$ cat src/rtl/xiyiji_seq.sv
// Wash-cycle sequencer: programs wash time, runs forward/pause/reverse/pause until time expires.
// Optional build macro XIYIJI_BEEP_EN makes the DONE alarm toggle on every 1 Hz tick.
module xiyiji_seq #(
  parameter int unsigned FWD_S    = 20,
  parameter int unsigned PAUSE_S  = 10,
  parameter int unsigned REV_S    = 20,
  parameter int unsigned ALARM_S  = 5,
  parameter int unsigned MAX_TIME = 59
) (
  input  logic       clk,
  input  logic       rst,
  input  logic       tick_1hz,
  input  logic       add_p,
  input  logic       start_p,
  input  logic       emergency_p,
  output logic       zheng,
  output logic       fan,
  output logic       ledzheng,
  output logic       ledfan,
  output logic       ledstop,
  output logic       alarm,
  output logic       running,
  output logic [5:0] count
);

  typedef enum logic [2:0] {
    S_IDLE, S_FWD, S_PAUSE1, S_REV, S_PAUSE2, S_HOLD, S_DONE
  } state_t;

  localparam logic [5:0] FWD_T   = 6'(FWD_S);
  localparam logic [5:0] PAUSE_T = 6'(PAUSE_S);
  localparam logic [5:0] REV_T   = 6'(REV_S);
  localparam logic [5:0] ALARM_T = 6'(ALARM_S);
  localparam logic [5:0] MAX_T   = 6'(MAX_TIME);

  state_t     state_q, state_d;
  state_t     saved_q, saved_d;
  logic [5:0] count_q, count_d;
  logic [5:0] timer_q, timer_d;
  logic       zheng_q, zheng_d;
  logic       fan_q, fan_d;
  logic       ledstop_q, ledstop_d;
  logic       alarm_q, alarm_d;
  logic       running_q, running_d;

  always_comb begin
    state_d = state_q;
    saved_d = saved_q;
    count_d = count_q;
    timer_d = timer_q;
    case (state_q)
      S_IDLE: begin
        if (start_p && count_q != 6'd0) begin
          state_d = S_FWD;
          timer_d = FWD_T;
        end else if (add_p) begin
          count_d = (count_q >= MAX_T) ? 6'd0 : count_q + 6'd1;
        end
      end
      S_FWD, S_PAUSE1, S_REV, S_PAUSE2: begin
        if (emergency_p) begin
          saved_d = state_q;
          state_d = S_HOLD;
        end else if (tick_1hz) begin
          count_d = count_q - 6'd1;
          timer_d = timer_q - 6'd1;
          // Wash expiry wins over a phase boundary landing on the same tick.
          if (count_q == 6'd1) begin
            state_d = S_DONE;
            timer_d = ALARM_T;
          end else if (timer_q == 6'd1) begin
            case (state_q)
              S_FWD:    begin state_d = S_PAUSE1; timer_d = PAUSE_T; end
              S_PAUSE1: begin state_d = S_REV;    timer_d = REV_T;   end
              S_REV:    begin state_d = S_PAUSE2; timer_d = PAUSE_T; end
              default:  begin state_d = S_FWD;    timer_d = FWD_T;   end
            endcase
          end
        end
      end
      S_HOLD: begin
        if (emergency_p) begin
          state_d = S_IDLE;
          count_d = 6'd0;
          timer_d = 6'd0;
        end else if (start_p) begin
          state_d = saved_q;
        end
      end
      S_DONE: begin
        if (emergency_p || start_p) begin
          state_d = S_IDLE;
          timer_d = 6'd0;
        end else if (tick_1hz) begin
          if (timer_q == 6'd1) begin
            state_d = S_IDLE;
            timer_d = 6'd0;
          end else begin
            timer_d = timer_q - 6'd1;
          end
        end
      end
      default: begin
        state_d = S_IDLE;
        count_d = 6'd0;
        timer_d = 6'd0;
      end
    endcase
  end

  // Outputs are decoded from the next state so they register together with it.
  always_comb begin
    zheng_d   = (state_d == S_FWD);
    fan_d     = (state_d == S_REV);
    ledstop_d = !(state_d == S_FWD || state_d == S_REV);
    running_d = (state_d == S_FWD) || (state_d == S_PAUSE1) ||
                (state_d == S_REV) || (state_d == S_PAUSE2);
`ifdef XIYIJI_BEEP_EN
    if (state_d != S_DONE)      alarm_d = 1'b0;
    else if (state_q != S_DONE) alarm_d = 1'b1;
    else if (tick_1hz)          alarm_d = ~alarm_q;
    else                        alarm_d = alarm_q;
`else
    alarm_d = (state_d == S_DONE);
`endif
  end

  always_ff @(posedge clk or negedge rst) begin
    if (!rst) begin
      state_q   <= S_IDLE;
      saved_q   <= S_FWD;
      count_q   <= 6'd0;
      timer_q   <= 6'd0;
      zheng_q   <= 1'b0;
      fan_q     <= 1'b0;
      ledstop_q <= 1'b1;
      alarm_q   <= 1'b0;
      running_q <= 1'b0;
    end else begin
      state_q   <= state_d;
      saved_q   <= saved_d;
      count_q   <= count_d;
      timer_q   <= timer_d;
      zheng_q   <= zheng_d;
      fan_q     <= fan_d;
      ledstop_q <= ledstop_d;
      alarm_q   <= alarm_d;
      running_q <= running_d;
    end
  end

  assign zheng    = zheng_q;
  assign fan      = fan_q;
  assign ledzheng = zheng_q;
  assign ledfan   = fan_q;
  assign ledstop  = ledstop_q;
  assign alarm    = alarm_q;
  assign running  = running_q;
  assign count    = count_q;

endmodule

$ cat config.mk
export PLATFORM = asap7
export DESIGN_NAME = xiyiji_seq
export DESIGN_NICKNAME = d
export VERILOG_FILES = /design/src/rtl/xiyiji_seq.sv
export SDC_FILE = /design/constraint.sdc
export NUM_CORES = 1
export LEC_CHECK = 0
export ABC_CLOCK_PERIOD_IN_PS = 520
export BUFFER_PORTS_ARGS = -buffer_cell BUFx2_ASAP7_75t_R
export CAP_MARGIN = 20
export CORE_MARGIN = 2
export CORE_UTILIZATION = 45
export CORNER = WC
export DETAILED_ROUTE_END_ITERATION = 6
export SETUP_SLACK_MARGIN = 40.0
export SKIP_CTS_REPAIR_TIMING = 1
export SLEW_MARGIN = 20
export SYNTH_ARGS = -nofsm -noshare
export SYNTH_HDL_FRONTEND = slang
export SYNTH_SLANG_ARGS = --single-unit
$ cat constraint.sdc
# times in ps, capacitances in fF
create_clock -name clk -period 520 [get_ports clk]
set_input_delay 26 -clock clk [delete_from_list [all_inputs] [get_ports clk]]
set_output_delay 26 -clock clk [all_outputs]
set_load 2 [all_outputs]
$ cat asap7_excerpts/config.mk
# Excerpt of asap7/config.mk
# A value set with ?= is a default, which the design's own settings replace.
export DONT_USE_CELLS          = *x1p*_ASAP7* *xp*_ASAP7*
export DONT_USE_CELLS          += SDF* ICG*
export MIN_ROUTING_LAYER       ?= M2
export MIN_CLK_ROUTING_LAYER   ?= M4
export MAX_ROUTING_LAYER       ?= M7
$ cat asap7_excerpts/tech.lef
# Excerpt of asap7/lef/asap7_tech_1x_201209.lef
LAYER M1
  TYPE ROUTING ;
  DIRECTION VERTICAL ;
  PITCH 0.036 ;
  WIDTH 0.018 ;
END M1
LAYER M2
  TYPE ROUTING ;
  DIRECTION HORIZONTAL ;
  WIDTH 0.018 ;
  PITCH 0.045 0.036 ;
END M2
LAYER M3
  TYPE ROUTING ;
  DIRECTION VERTICAL ;
  PITCH 0.036 ;
  WIDTH 0.018 ;
END M3
LAYER M4
  TYPE ROUTING ;
  DIRECTION HORIZONTAL ;
  PITCH 0.048 ;
  WIDTH 0.024 ;
END M4
LAYER M5
  TYPE ROUTING ;
  DIRECTION VERTICAL ;
  PITCH 0.048 ;
  WIDTH 0.024 ;
END M5
LAYER M6
  TYPE ROUTING ;
  DIRECTION HORIZONTAL ;
  PITCH 0.064 ;
  WIDTH 0.032 ;
END M6
LAYER M7
  TYPE ROUTING ;
  DIRECTION VERTICAL ;
  PITCH 0.064 ;
  WIDTH 0.032 ;
  TYPE ROUTING ;
  DIRECTION VERTICAL ;
END M7
# Excerpt of asap7/lef/asap7sc7p5t_28_R_1x_220121a.lef
SITE asap7sc7p5t
  CLASS CORE ;
  SIZE 0.054 BY 0.270 ;
END asap7sc7p5t
$ cat asap7_excerpts/setRC.tcl
# Excerpt of asap7/setRC.tcl
# Resistance in kohm and capacitance in fF, per um of wire. Final timing uses extracted values instead.
set_layer_rc -layer M2 -resistance 4.62311E-02 -capacitance 1.84542E-01
set_layer_rc -layer M3 -resistance 3.63251E-02 -capacitance 1.53955E-01
set_layer_rc -layer M4 -resistance 2.03083E-02 -capacitance 1.89434E-01
set_layer_rc -layer M5 -resistance 1.93005E-02 -capacitance 1.71593E-01
set_layer_rc -layer M6 -resistance 1.18619E-02 -capacitance 1.76146E-01
set_layer_rc -layer M7 -resistance 1.25311E-02 -capacitance 1.47030E-01
set_wire_rc -signal -resistance 3.23151E-02 -capacitance 1.73323E-01
set_wire_rc -clock -resistance 5.13971E-02 -capacitance 1.44549E-01
$ cat asap7_excerpts/cells.lib
/* Excerpt of the cell library that the flow read, with its values unchanged. It holds, for a
   selection of cell families, the type with the most instances after synthesis (run 1). It also
   covers part of the worst setup path after layout (run 1). Some of that path's arcs have their
   delay table, with only the index points near the path's slews and loads. Where several tables fit
   an arc's edges, the slowest sets its delay; tables that set no delay on this path are left out.
   Units and nominal conditions, the same in each file, are given once. Other cells, attributes and
   tables are omitted. */
/* asap7/lib/NLDM/asap7sc7p5t_AO_RVT_SS_nldm_211120.lib.gz */
library (asap7sc7p5t_AO_RVT_SS_nldm_211120) {
  delay_model : table_lookup;
  capacitive_load_unit (1,ff);
  leakage_power_unit : "1pW";
  time_unit : "1ps";
  voltage_unit : "1V";
  input_threshold_pct_fall : 50;
  input_threshold_pct_rise : 50;
  nom_temperature : 100;
  nom_voltage : 0.63;
  output_threshold_pct_fall : 50;
  output_threshold_pct_rise : 50;
  slew_lower_threshold_pct_fall : 10;
  slew_lower_threshold_pct_rise : 10;
  slew_upper_threshold_pct_fall : 90;
  slew_upper_threshold_pct_rise : 90;
  operating_conditions (PVT_0P63V_100C) {
    process : 1;
    temperature : 100;
    voltage : 0.63;
  }
  lu_table_template (delay_template_7x7_x1) {
    variable_1 : input_net_transition;
    variable_2 : total_output_net_capacitance;
  }
  cell (AO21x1_ASAP7_75t_R) {
    area : 0.08748;
    leakage_power () {
      value : 1595.57;
    }
    pin (Y) {
      direction : output;
      function : "(A1 * A2) + (B)";
      max_capacitance : 46.08;
    }
    pin (A1) {
      direction : input;
      capacitance : 0.514506;
    }
    pin (A2) {
      direction : input;
      capacitance : 0.528252;
    }
    pin (B) {
      direction : input;
      capacitance : 0.529141;
    }
  }
  cell (AOI21x1_ASAP7_75t_R) {
    area : 0.11664;
    pin (Y) {
      direction : output;
      function : "(!A1 * !B) + (!A2 * !B)";
      max_capacitance : 23.04;
      timing () {
        related_pin : "B";
        timing_sense : negative_unate;
        timing_type : combinational;
        when : "(A1 * !A2)";
        cell_rise (delay_template_7x7_x1) {
          index_1 ("20, 40, 80");
          index_2 ("0.72, 1.44, 2.88");
          values ( \
            "19.4792, 24.1901, 33.5064", \
            "24.5949, 30.3571, 39.7861", \
            "31.1011, 38.696, 51.1951" \
          );
        }
      }
    }
    pin (A1) {
      direction : input;
      capacitance : 1.02945;
    }
    pin (A2) {
      direction : input;
      capacitance : 0.885352;
    }
    pin (B) {
      direction : input;
      capacitance : 1.06635;
    }
  }
}
/* asap7/lib/NLDM/asap7sc7p5t_INVBUF_RVT_SS_nldm_220122.lib.gz */
library (asap7sc7p5t_INVBUF_RVT_SS_nldm_211120) {
  lu_table_template (delay_template_7x7_x1) {
    variable_1 : input_net_transition;
    variable_2 : total_output_net_capacitance;
  }
  cell (BUFx3_ASAP7_75t_R) {
    area : 0.08748;
    pin (Y) {
      direction : output;
      function : "A";
      max_capacitance : 92.16;
      timing () {
        related_pin : "A";
        timing_sense : positive_unate;
        timing_type : combinational;
        cell_fall (delay_template_7x7_x1) {
          index_1 ("80, 160");
          index_2 ("2.88, 5.76");
          values ( \
            "51.3206, 57.2445", \
            "65.5229, 72.0153" \
          );
        }
      }
    }
    pin (A) {
      direction : input;
      capacitance : 0.587707;
    }
  }
  cell (INVx1_ASAP7_75t_R) {
    area : 0.04374;
    leakage_power () {
      value : 707.158;
    }
    pin (Y) {
      direction : output;
      function : "!A";
      max_capacitance : 46.08;
    }
    pin (A) {
      direction : input;
      capacitance : 0.578766;
    }
  }
}
/* asap7/lib/NLDM/asap7sc7p5t_OA_RVT_SS_nldm_211120.lib.gz */
library (asap7sc7p5t_OA_RVT_SS_nldm_211120) {
  lu_table_template (delay_template_7x7_x1) {
    variable_1 : input_net_transition;
    variable_2 : total_output_net_capacitance;
  }
  cell (OA211x2_ASAP7_75t_R) {
    area : 0.11664;
    pin (Y) {
      direction : output;
      function : "(A1 * B * C) + (A2 * B * C)";
      max_capacitance : 92.16;
      timing () {
        related_pin : "A2";
        timing_sense : positive_unate;
        timing_type : combinational;
        cell_fall (delay_template_7x7_x1) {
          index_1 ("10, 20, 40");
          index_2 ("1.44, 2.88, 5.76");
          values ( \
            "50.0065, 56.1222, 65.7965", \
            "52.4528, 58.554, 68.2722", \
            "58.2497, 64.3504, 74.0541" \
          );
        }
      }
    }
    pin (A1) {
      direction : input;
      capacitance : 0.452518;
    }
    pin (A2) {
      direction : input;
      capacitance : 0.481403;
    }
    pin (B) {
      direction : input;
      capacitance : 0.364942;
    }
    pin (C) {
      direction : input;
      capacitance : 0.375156;
    }
  }
}
/* asap7/lib/NLDM/asap7sc7p5t_SEQ_RVT_SS_nldm_220123.lib */
library (asap7sc7p5t_SEQ_RVT_SS_nldm_220123) {
  lu_table_template (delay_template_7x7) {
    variable_1 : input_net_transition;
    variable_2 : total_output_net_capacitance;
  }
  cell (DFFASRHQNx1_ASAP7_75t_R) {
    area : 0.37908;
    leakage_power () {
      value : 4004.39;
    }
    pin (QN) {
      direction : output;
      function : "IQN";
      max_capacitance : 46.08;
      timing () {
        related_pin : "CLK";
        timing_sense : non_unate;
        timing_type : rising_edge;
        cell_fall (delay_template_7x7) {
          index_1 ("20, 40, 80");
          index_2 ("1.44, 2.88, 5.76");
          values ( \
            "95.2297, 109.433, 129.978", \
            "102.134, 116.347, 136.878", \
            "113.186, 127.4, 147.952" \
          );
        }
      }
    }
    pin (CLK) {
      direction : input;
      capacitance : 0.433982;
    }
    pin (D) {
      direction : input;
      capacitance : 0.527811;
    }
    pin (RESETN) {
      direction : input;
      capacitance : 0.704025;
    }
    pin (SETN) {
      direction : input;
      capacitance : 1.02641;
    }
    ff (IQN,IQNN) {
      clear : "!SETN";
      clocked_on : "CLK";
      next_state : "!D";
      preset : "!RESETN";
    }
  }
}
/* asap7/lib/NLDM/asap7sc7p5t_SIMPLE_RVT_SS_nldm_211120.lib.gz */
library (asap7sc7p5t_SIMPLE_RVT_SS_nldm_211120) {
  lu_table_template (delay_template_7x7_x1) {
    variable_1 : input_net_transition;
    variable_2 : total_output_net_capacitance;
  }
  cell (NAND2x1_ASAP7_75t_R) {
    area : 0.08748;
    leakage_power () {
      value : 1019.9;
    }
    pin (Y) {
      direction : output;
      function : "(!A) + (!B)";
      max_capacitance : 46.08;
    }
    pin (A) {
      direction : input;
      capacitance : 0.924899;
    }
    pin (B) {
      direction : input;
      capacitance : 0.924444;
    }
  }
  cell (OR4x2_ASAP7_75t_R) {
    area : 0.11664;
    pin (Y) {
      direction : output;
      function : "(A) + (B) + (C) + (D)";
      max_capacitance : 92.16;
      timing () {
        related_pin : "C";
        timing_sense : positive_unate;
        timing_type : combinational;
        cell_fall (delay_template_7x7_x1) {
          index_1 ("20, 40");
          index_2 ("5.76, 11.52, 23.04");
          values ( \
            "91.2368, 109.485, 140.666", \
            "94.6419, 112.905, 144.061" \
          );
        }
      }
    }
    pin (A) {
      direction : input;
      capacitance : 0.552405;
    }
    pin (B) {
      direction : input;
      capacitance : 0.507768;
    }
    pin (C) {
      direction : input;
      capacitance : 0.505396;
    }
    pin (D) {
      direction : input;
      capacitance : 0.523285;
    }
  }
}
== The excerpt's cells in the synthesized netlist (run 1) ==
Instances and area
  INVx1: number 29, area of all instances 1.268 um^2
  DFFASRHQNx1: number 23, area of all instances 8.719 um^2
  AO21x1: number 21, area of all instances 1.837 um^2
  NAND2x1: number 13, area of all instances 1.137 um^2
  AOI21x1: number 5, area of all instances 0.583 um^2
  OA211x2: number 5, area of all instances 0.583 um^2
  BUFx3: number 3, area of all instances 0.262 um^2
  other types (32): number 116, area of all instances 13.064 um^2
  all cells: number 215, area of all instances 27.454 um^2

== Cell delays on the worst setup path of the routed design (run 1) ==
With extracted wires. A load is pins plus wire; the timer also models wire resistance, so a delay can differ from the table's value at that load.
Launch
  path kind: register -> register
  clock arrival at the launching flip-flop: 74.4 ps
Arcs
  DFFASRHQNx1: pins CLK -> QN, edges rise -> fall, input wire delay 0.0 ps, input slew 65.7 ps, fanout 5, load 5.05 fF, arc delay 138.6 ps
  BUFx3: pins A -> Y, edges fall -> fall, input wire delay 0.6 ps, input slew 84.1 ps, fanout 6, load 4.33 fF, arc delay 54.9 ps
  OA21x2: pins A1 -> Y, edges fall -> fall, input wire delay 0.4 ps, input slew 25.2 ps, fanout 3, load 2.09 fF, arc delay 43.4 ps
  OA211x2: pins A2 -> Y, edges fall -> fall, input wire delay 0.3 ps, input slew 21.4 ps, fanout 2, load 1.93 fF, arc delay 54.9 ps
  OR4x2: pins C -> Y, edges fall -> fall, input wire delay 0.1 ps, input slew 26.9 ps, fanout 7, load 5.86 fF, arc delay 92.0 ps
  AOI21x1: pins B -> Y, edges fall -> rise, input wire delay 1.6 ps, input slew 52.8 ps, fanout 1, load 0.79 fF, arc delay 27.3 ps
  OA22x2: pins A2 -> Y, edges rise -> rise, input wire delay 0.1 ps, input slew 32.1 ps, fanout 1, load 0.62 fF, arc delay 36.3 ps
At the end point
  arrival time: 525.0 ps
  required time: 569.9 ps
  path slack: 44.9 ps

==> summary.md, run 1 <==
| Metric | Value |
|---|---|
| Pre-CTS setup slack | 45.7 ps |
| Final period utilization | 91.4% |
| Crit path max fanout | 7 |
| PwrDens | 11300 nW/um2 |
| Total grt overflow | 0 |
| Startpoint Class | register |
| Synth cell count leaders | 29 x INVx1, 23 x DFFASRHQNx1, 21 x AO21x1 |
| WP data arrival | 525 ps |
| Largest area contributor in the netlist | DFFASRHQNx1 |
| Syn avg cell area | 0.128 um2 |
| RSZ-0062 raised after global routing | true |
| Tightest Hold Check Type | primary input to register |
| Clk sinks | 23 |
| Crit Path Category | register to register |
| Total power | 362 uW |
| Async set or reset register ratio after synthesis | 100% |
| Max VDD drop | 2.19 mV |
| Gr usage total | 5.06% |
| Hold WS | 11.0 ps |
| Core Box Area | 58.4 um2 |
| Worst Slack Setup Final | 44.9 ps |
| Static Leakage | 299 nW |
| # nets final | 273 |
| Final WL | 595 um |
| Number of global-route vias before repair | 1970 |
| Final Instance Area | 32.0 um2 |
| Global-route wire length before repair | 941 um |
| Primary FF master, synth | DFFASRHQNx1 |
| Row cnt | 28 |
| Final min period | 475 ps |
| Chip Height | 11.8 um |
| Num CTS Buffers | 3 |
| Die area | 139 um2 |
| Setup-failing EPs final | 0 |
| Via density | 6.86 |
| DR WL/cell | 1.85 um |
| Fraction of layout cells with a size suffix above 1 | 35.0% |
| Max-slew headroom | 54.7% |
| Setup TNS | 0 ps |
| Top Ports | 19 |
| I/O Buffers | 18 |
| Final cell count without fillers | 322 |
| Number of fill cells | 345 |
| CTS H-tree depth | 1 |
| Antenna diodes | 0 |
| Multi-input combinational cell area | 15.5 um2 |
| Placed wire-length estimate | 443 um |
| Yosys warning total | 1 |
| GR M2 Demand/Resource | 12.2% |
| Vias | 2209 |
| Reg clk slew, reported paths | 66 ps |
| Max-cap viol count | 0 |
| DP Area | 30.5 um2 |
| Synth top area share | 31.8% |
| Number of distinct library cells after synthesis | 39 |
| Routed Antenna Nets | 0 |
| Worst slew pin tran | 145 ps |
| M3 usage | 10.1% |
| Post-route DRC violation count | 0 |
| GP Congestion | 0.572 |
| Final Hold Viols | 0 |
| Synth top area cells | DFFASRHQNx1 32%, AO21x1 6.7%, INVx1 4.6% |
| Synth Register Bits | 23 |
| Iter 0 DRT Violations | 83 |
| Most common cell in the netlist | INVx1 |
| Largest net degree at the start of global routing | 24 |
| Layout area overhead | 16.7% |
| M4 Use GR | 1.01% |
| CTS tree | done |
| Reg area | 8.72 um2 |
| Pre-antenna DRT Iters | 3 |
| Sequential area share after synthesis | 31.8% |
| Worst Skew | 8.31 ps |
| Slew Limit Fails | 0 |
| Crit end category | register |
| Initial Util | 47.0% |
| Reg2reg setup slack | 45 ps |
| Status | finished clean |
| Cells after Synth | 215 |
| GR peak layer | M2 |
| CP required | 570 ps |
| Die width | 11.8 um |
| Cell Area, Synth | 27.5 um2 |
| Dpl cells | 305 |
| Insertion delay to the later sink of the worst-skew pair | 75 ps |
| Fmax | 2.10 GHz |
| CTS Root Cell | BUFx2 |
| Core Util, Final | 54.9% |
| Clk buf depth | 2 |
-- kinds of logic after synthesis --
group	Yosys count	share of synthesized area (%)
compound gates	75	31.5
simple gates	61	21.8
buf+inv	50	11.8
flops	23	31.8
xor+xnor	5	2.97
other cells	1	0.159
-- sequential cells by signal, indices dropped and copies added (netlist names) --
signal,flops
alarm,1
count,6
fan,1
ledstop,1
ledzheng,1
running,1
saved_q,3
state_q,3
timer_q,6
-- cell type report --
cell class	instances	area share [%]
multi-input combinational	141	48.4
timing repair buffer	42	10.1
tie	23	3.14
sequential	23	27.2
inverter	33	4.78
clock buffer	4	1.32
tap	56	5.10
-- where the power goes --
part | leakage [nW] | total [mW] | internal, mW | switching, mW
logic | 240 | 0.257 | 0.124 | 0.133
registers | 52.3 | 0.0810 | 0.0645 | 0.0165
clock network | 7.07 | 0.0241 | 0.0110 | 0.0131
total | 299 | 0.362 | 0.199 | 0.163
-- critical path, cell delays in order, from the launching register on --
cell and delay (ps):
DFFASRHQNx1 139, BUFx3 55, OA21x2 43, OA211x2 55, OR4x2 92, AOI21x1 27, OA22x2 36
-- worst paths after layout --
| path | cells after the start | endpoint | startpoint |
|---|---|---|---|
| setup / recovery | 6 | timer_q[3]$_DFFE_PN0P_ | state_q[1]$_DFF_PN0_ |
| hold / removal | 3 | saved_q[1]$_DFFE_PN0P_ | emergency_p |
| setup reg to reg | 6 | timer_q[3]$_DFFE_PN0P_ | state_q[1]$_DFF_PN0_ |
| hold reg to reg | 3 | saved_q[2]$_DFFE_PN0P_ | saved_q[2]$_DFFE_PN0P_ |
| max in group asynchronous | 5 | timer_q[4]$_DFFE_PN0P_ | rst |
| min in group asynchronous | 5 | ledstop$_DFF_PN1_ | rst |
-- layout by cell type (no fill, tap or decap), types with 3 or more instances in the layout --
master       count
NOR3x1           3
INVx2            4
OAI21x1          3
DFFASRHQNx1     23
AOI21x1          5
OR3x1            5
NAND2x1         13
AO221x1          6
AO32x1           7
TIEHIx1         23
AND4x1           5
OAI22x1          4
AOI211x1         3
NOR2x1           6
AND3x1           9
AND2x2           9
AO21x1          21
AO22x2           3
OA211x2          5
OA21x2          12
INVx1           28
BUFx2           41
-- routing by layer --
metal | up-vias | wire, um
M4 | 11 | 51
M7 | - | 0
M5 | 0 | 11
M2 | 1240 | 241
M1 | 839 | -
M3 | 119 | 291
M6 | 0 | 0
Power figures use the tool's default switching activity.
==> run 2, diff against run 1 <==
CORE_UTILIZATION = 40   (was 45)
==> summary.md, run 2 (synthesized netlist as in run 1, its figures left out) <==
| Metric | Value |
|---|---|
| Fraction of layout cells with a size suffix above 1 | 34.0% |
| PwrDens | 11300 nW/um2 |
| Number of global-route vias before repair | 1880 |
| Antenna diodes | 0 |
| Final period utilization | 90.6% |
| Most frequent cells in the layout | 40 x BUFx2, 29 x INVx1, 23 x DFFASRHQNx1, 23 x TIEHIx1, 21 x AO21x1 |
| Top Layer Used | M5 |
| Crit Path Category | register to register |
| Max-slew headroom | 52.7% |
| Final min period | 471 ps |
| Iter 0 DRT Violations | 85 |
| DP Area | 30.7 um2 |
| Post-route DRC violation count | 0 |
| DR WL/cell | 1.86 um |
| CTS Root Cell | BUFx2 |
| Final Instance Area | 32.1 um2 |
| M4 wire len | 53 um |
| Row cnt | 30 |
| Slew Limit Fails | 0 |
| Static Leakage | 298 nW |
| Via density | 6.75 |
| Die width | 12.3 um |
| Global-route wire length before repair | 949 um |
| RSZ-0062 raised after global routing | false |
| Final Hold Viols | 0 |
| CP required | 568 ps |
| Worst Skew | 9.67 ps |
| Final WL | 603 um |
| Commonest non-fill, non-tap cell in the layout | BUFx2 |
| Largest net degree at the start of global routing | 24 |
| Routed Antenna Nets | 0 |
| Insertion delay to the later sink of the worst-skew pair | 77 ps |
| Dpl cells | 310 |
| Setup-failing EPs final | 0 |
| CTS H-tree depth | 1 |
| Tightest Hold Check Type | primary input to register |
| CTS tree | done |
| WP data arrival | 519 ps |
| Startpoint Class | register |
| DR WL M3 | 279 um |
| Top Ports | 19 |
| Reg clk slew, reported paths | 71 ps |
| Placed wire-length estimate | 446 um |
| Layout area overhead | 16.8% |
| Max VDD drop | 2.41 mV |
| Clk buf depth | 2 |
| Reg2reg setup slack | 49 ps |
| I/O Buffers | 18 |
| Fmax | 2.12 GHz |
| Final cell count without fillers | 325 |
| Status | finished clean |
| Clk sinks | 23 |
| Crit path max fanout | 6 |
| Core Box Area | 66.5 um2 |
| Gr usage total | 4.75% |
| Setup TNS | 0 ps |
| Pre-antenna DRT Iters | 4 |
| Die area | 151 um2 |
| # nets final | 272 |
| WL M2 | 254 um |
| Total grt overflow | 0 |
| Max-cap viol count | 0 |
| GP Congestion | 0.568 |
| Crit end category | register |
| Worst slew pin tran | 151 ps |
| Vias | 2193 |
| Number of fill cells | 386 |
| Initial Util | 41.3% |
| Num CTS Buffers | 3 |
| Chip Height | 12.3 um |
==> run 2: cell count changes in the layout (fill, tap and decap cells not counted), sizes merged <==
| cell | previous run | this run |
|---|---|---|
| BUF | 46 | 45 |
==> run 2: power by group <==
part           switching (mW)  internal (mW)
logic                   0.135          0.123
clock network          0.0137         0.0110
registers              0.0151         0.0645
==> run 2: final timing paths <==
check	startpoint	to	cells past startpoint
max	timer_q[4]$_DFFE_PN0P_	running$_DFF_PN0_	6
min	emergency_p	saved_q[1]$_DFFE_PN0P_	3
max reg2reg	timer_q[4]$_DFFE_PN0P_	running$_DFF_PN0_	6
min reg2reg	saved_q[1]$_DFFE_PN0P_	saved_q[1]$_DFFE_PN0P_	2
max in group asynchronous	rst	timer_q[0]$_DFFE_PN0P_	5
min in group asynchronous	rst	ledstop$_DFF_PN1_	5
==> run 2: stage by stage <==
| stage | hold WS [ps] | setup slack (ps) | power, mW | utilization, % |
|---|---|---|---|---|
| 6_report | 5.76 | 49.0 | 0.363 | 48.2 |
| 5_1_grt | 1.76 | 40.8 | 0.378 | 48.2 |
| 3_3_place_gp | 64.3 | 41.1 | 0.331 | 46.2 |
| 2_1_floorplan | -16.8 | 61.6 | 0.305 | - |
| 4_1_cts | -33.7 | 36.0 | 0.356 | 46.8 |
| 3_5_place_dp | 65.4 | 44.7 | 0.331 | 46.2 |
==> run 2: final cells by class <==
class	count	area (um2)	area share (%)
clock buffer	4	0.423	1.32
inverter	33	1.52	4.73
multi-input combinational	141	15.5	48.3
sequential	23	8.72	27.2
tap	60	1.75	5.46
tie	23	1.01	3.14
timing repair buffer	41	3.16	9.87
==> run 2: per-layer routing <==
| layer | vias to the layer above | track usage, % |
|---|---|---|
| M2 | 1208 | 11.8 |
| M7 | - | 0 |
| M4 | 15 | 1.14 |
| M1 | 837 | - |
| M5 | 0 | 1.25 |
| M6 | 0 | 0 |
| M3 | 133 | 8.85 |
==> run 2: critical path: stages (launching register included) <==
cell         delay, ps
DFFASRHQNx1        114
AND4x1              70
AND3x1              67
AO21x1              40
AO33x2              41
OR3x1               61
XNOR2x1             50
==> run 3, diff against run 2 <==
ABC_CLOCK_PERIOD_IN_PS = 540   (was 520)
PLACE_DENSITY = 0.6   (was not set)
clock period = 540 ps   (was 520 ps; I/O delays follow)
==> summary.md, run 3 (synthesized netlist as in run 1, its figures left out) <==
| Metric | Value |
|---|---|
| Status | finished clean |
| Commonest non-fill, non-tap cell in the layout | BUFx2 |
| Pre-antenna DRT Iters | 4 |
| Max-slew headroom | 54.3% |
| CP top delay family | simple AND/OR/NAND/NOR gates |
| Dpl cells | 304 |
| Num CTS Buffers | 3 |
| Tightest Hold Check Type | primary input to register |
| Final Hold Viols | 0 |
| Reg2reg path depth | 7 |
| Number of fill cells | 351 |
| Setup crit end | timer_q[3]$_DFFE_PN0P_ |
| Core Util, Final | 47.5% |
| Final WL | 572 um |
| CTS Root Cell | BUFx2 |
| Critical path depth | 7 |
| Most frequent cells in the layout | 35 x BUFx2, 29 x INVx1, 23 x DFFASRHQNx1, 23 x TIEHIx1, 21 x AO21x1 |
| Reg2reg setup slack | 54 ps |
| Antenna diodes | 0 |
| Worst slew pin tran | 146 ps |
| PwrDens | 10900 nW/um2 |
| Routed Antenna Nets | 0 |
| Setup-failing EPs final | 0 |
| RR Endpoint | timer_q[3]$_DFFE_PN0P_ |
| Total grt overflow | 0 |
| DP Area | 30.2 um2 |
| Crit path from | state_q[2]$_DFF_PN0_ |
| Via density | 6.84 |
| Crit end category | register |
| Global-route wire length before repair | 896 um |
| Core Box Area | 66.5 um2 |
| Fmax | 2.06 GHz |
| CTS tree | done |
| Row cnt | 30 |
| Clk buf depth | 2 |
| Chip Height | 12.3 um |
| Final cell count without fillers | 319 |
| # nets final | 266 |
| Comb power frac | 70.5% |
| Switching Share | 45.3% |
| Placed wire-length estimate | 420 um |
| Final period utilization | 90.1% |
| Static Leakage | 287 nW |
| Fraction of layout cells with a size suffix above 1 | 31.7% |
| Multi-input combinational cell area | 15.5 um2 |
| Switch Pwr | 155 uW |
| FF-to-FF Start | state_q[2]$_DFF_PN0_ |
| Top Ports | 19 |
| Worst path bufs/invs | 2 |
| Final Instance Area | 31.6 um2 |
| Max VDD drop | 2.36 mV |
| Crit path max fanout | 20 |
| Post-route DRC violation count | 0 |
| Worst Skew | 8.19 ps |
| WP data arrival | 535 ps |
| Die width | 12.3 um |
| CP required | 589 ps |
| Clk sinks | 23 |
| Startpoint Class | register |
| Slew Limit Fails | 0 |
| Final min period | 486 ps |
| Power Internal | 187 uW |
| RSZ-0062 raised after global routing | true |
| Crit-path slowest cell | DFFASRHQNx1 |
| Reg area | 8.72 um2 |
| Die area | 151 um2 |
| Worst path max stage delay | 106 ps |
| CTS H-tree depth | 1 |
| I/O Buffers | 18 |
| Cell chain of the critical path | BUFx4f > AND3x4 > INVx2 > OA211x2 > OR4x1 > AOI21x1 > OA22x2 |
| Layout area overhead | 14.9% |
| Largest net degree at the start of global routing | 24 |
| Crit Path Category | register to register |
| Max-cap viol count | 0 |
| GP Congestion | 0.542 |
| Insertion delay to the later sink of the worst-skew pair | 74 ps |
| Clock network fraction of design power | 6.7% |
| Reg clk slew, reported paths | 65 ps |
| Setup TNS | 0 ps |
| DR WL/cell | 1.79 um |
| Vias | 2181 |
| Iter 0 DRT Violations | 75 |
| Initial Util | 41.3% |
| Sequential share of power | 22.8% |
| Gr usage total | 4.46% |
| Number of global-route vias before repair | 1829 |
## run 3: cell types whose count changed in the layout (fill, tap and decap cells not counted)
| cell | previous run | this run |
|---|---|---|
| BUFx2 | 40 | 35 |
| BUFx4f | 0 | 1 |
| AO22x2 | 3 | 2 |
| AO22x1 | 2 | 3 |
| BUFx6f | 2 | 1 |
| OR4x2 | 1 | 0 |
| OR4x1 | 1 | 2 |
| BUFx3 | 2 | 1 |
## run 3: tightest hold or removal path, delay by kind of cell
kind | cells | cell delay [ps]
buffers and inverters | 1 | 43
AOI/OAI and AO/OA | 1 | 36
and+or+nand+nor | 1 | 13
## run 3: how the worst min path moves through the flow
stage | from | end | slack, ps | cells past startpoint
after CTS | rst | alarm$_DFF_PN0_ | -33 | 1
after global routing | emergency_p | saved_q[1]$_DFFE_PN0P_ | 11 | 3
after global placement | rst | fan$_DFF_PN0_ | 66 | 1
after detailed placement | rst | alarm$_DFF_PN0_ | 65 | 1
final | emergency_p | saved_q[1]$_DFFE_PN0P_ | 10 | 3
after floorplan | rst | ledstop$_DFF_PN1_ | -16 | 0
## run 3: layout make-up
| type | count | share of cell area (%) |
|---|---|---|
| timing repair buffer | 35 | 8.50 |
| tap | 60 | 5.55 |
| multi-input combinational | 141 | 49.0 |
| clock buffer | 4 | 1.34 |
| sequential | 23 | 27.6 |
| tie | 23 | 3.19 |
| inverter | 33 | 4.81 |
## run 3: layer usage
layer	routed length [um]	vias up	part of all wire [%]	global-route usage [%]
M1	-	825	-	-
M2	231	1199	40	11.0
M3	273	142	48	8.49
M4	53	15	9.3	1.03
M5	14	0	2.4	1.11
M6	0	0	0	0
M7	0	-	0	0
## run 3: power by group through the flow
stage | clock (mW) | combinational [mW] | sequential, mW
final | 0.0231 | 0.242 | 0.0781
after global routing | 0.0249 | 0.253 | 0.0794
after CTS | 0.0241 | 0.228 | 0.0830
after detailed placement | 0 | 0.227 | 0.0843
after global placement | 0 | 0.228 | 0.0840
after floorplan | 0 | 0.218 | 0.0751
## run 3: through the flow
step,total power [mW],hold WS [ps],worst slack (ps)
4_1_cts,0.335,-32.8,43.7
5_1_grt,0.357,10.6,39.3
2_1_floorplan,0.293,-15.8,81.6
3_5_place_dp,0.311,65.3,54.2
6_report,0.343,10.4,53.6
3_3_place_gp,0.312,65.9,52.8
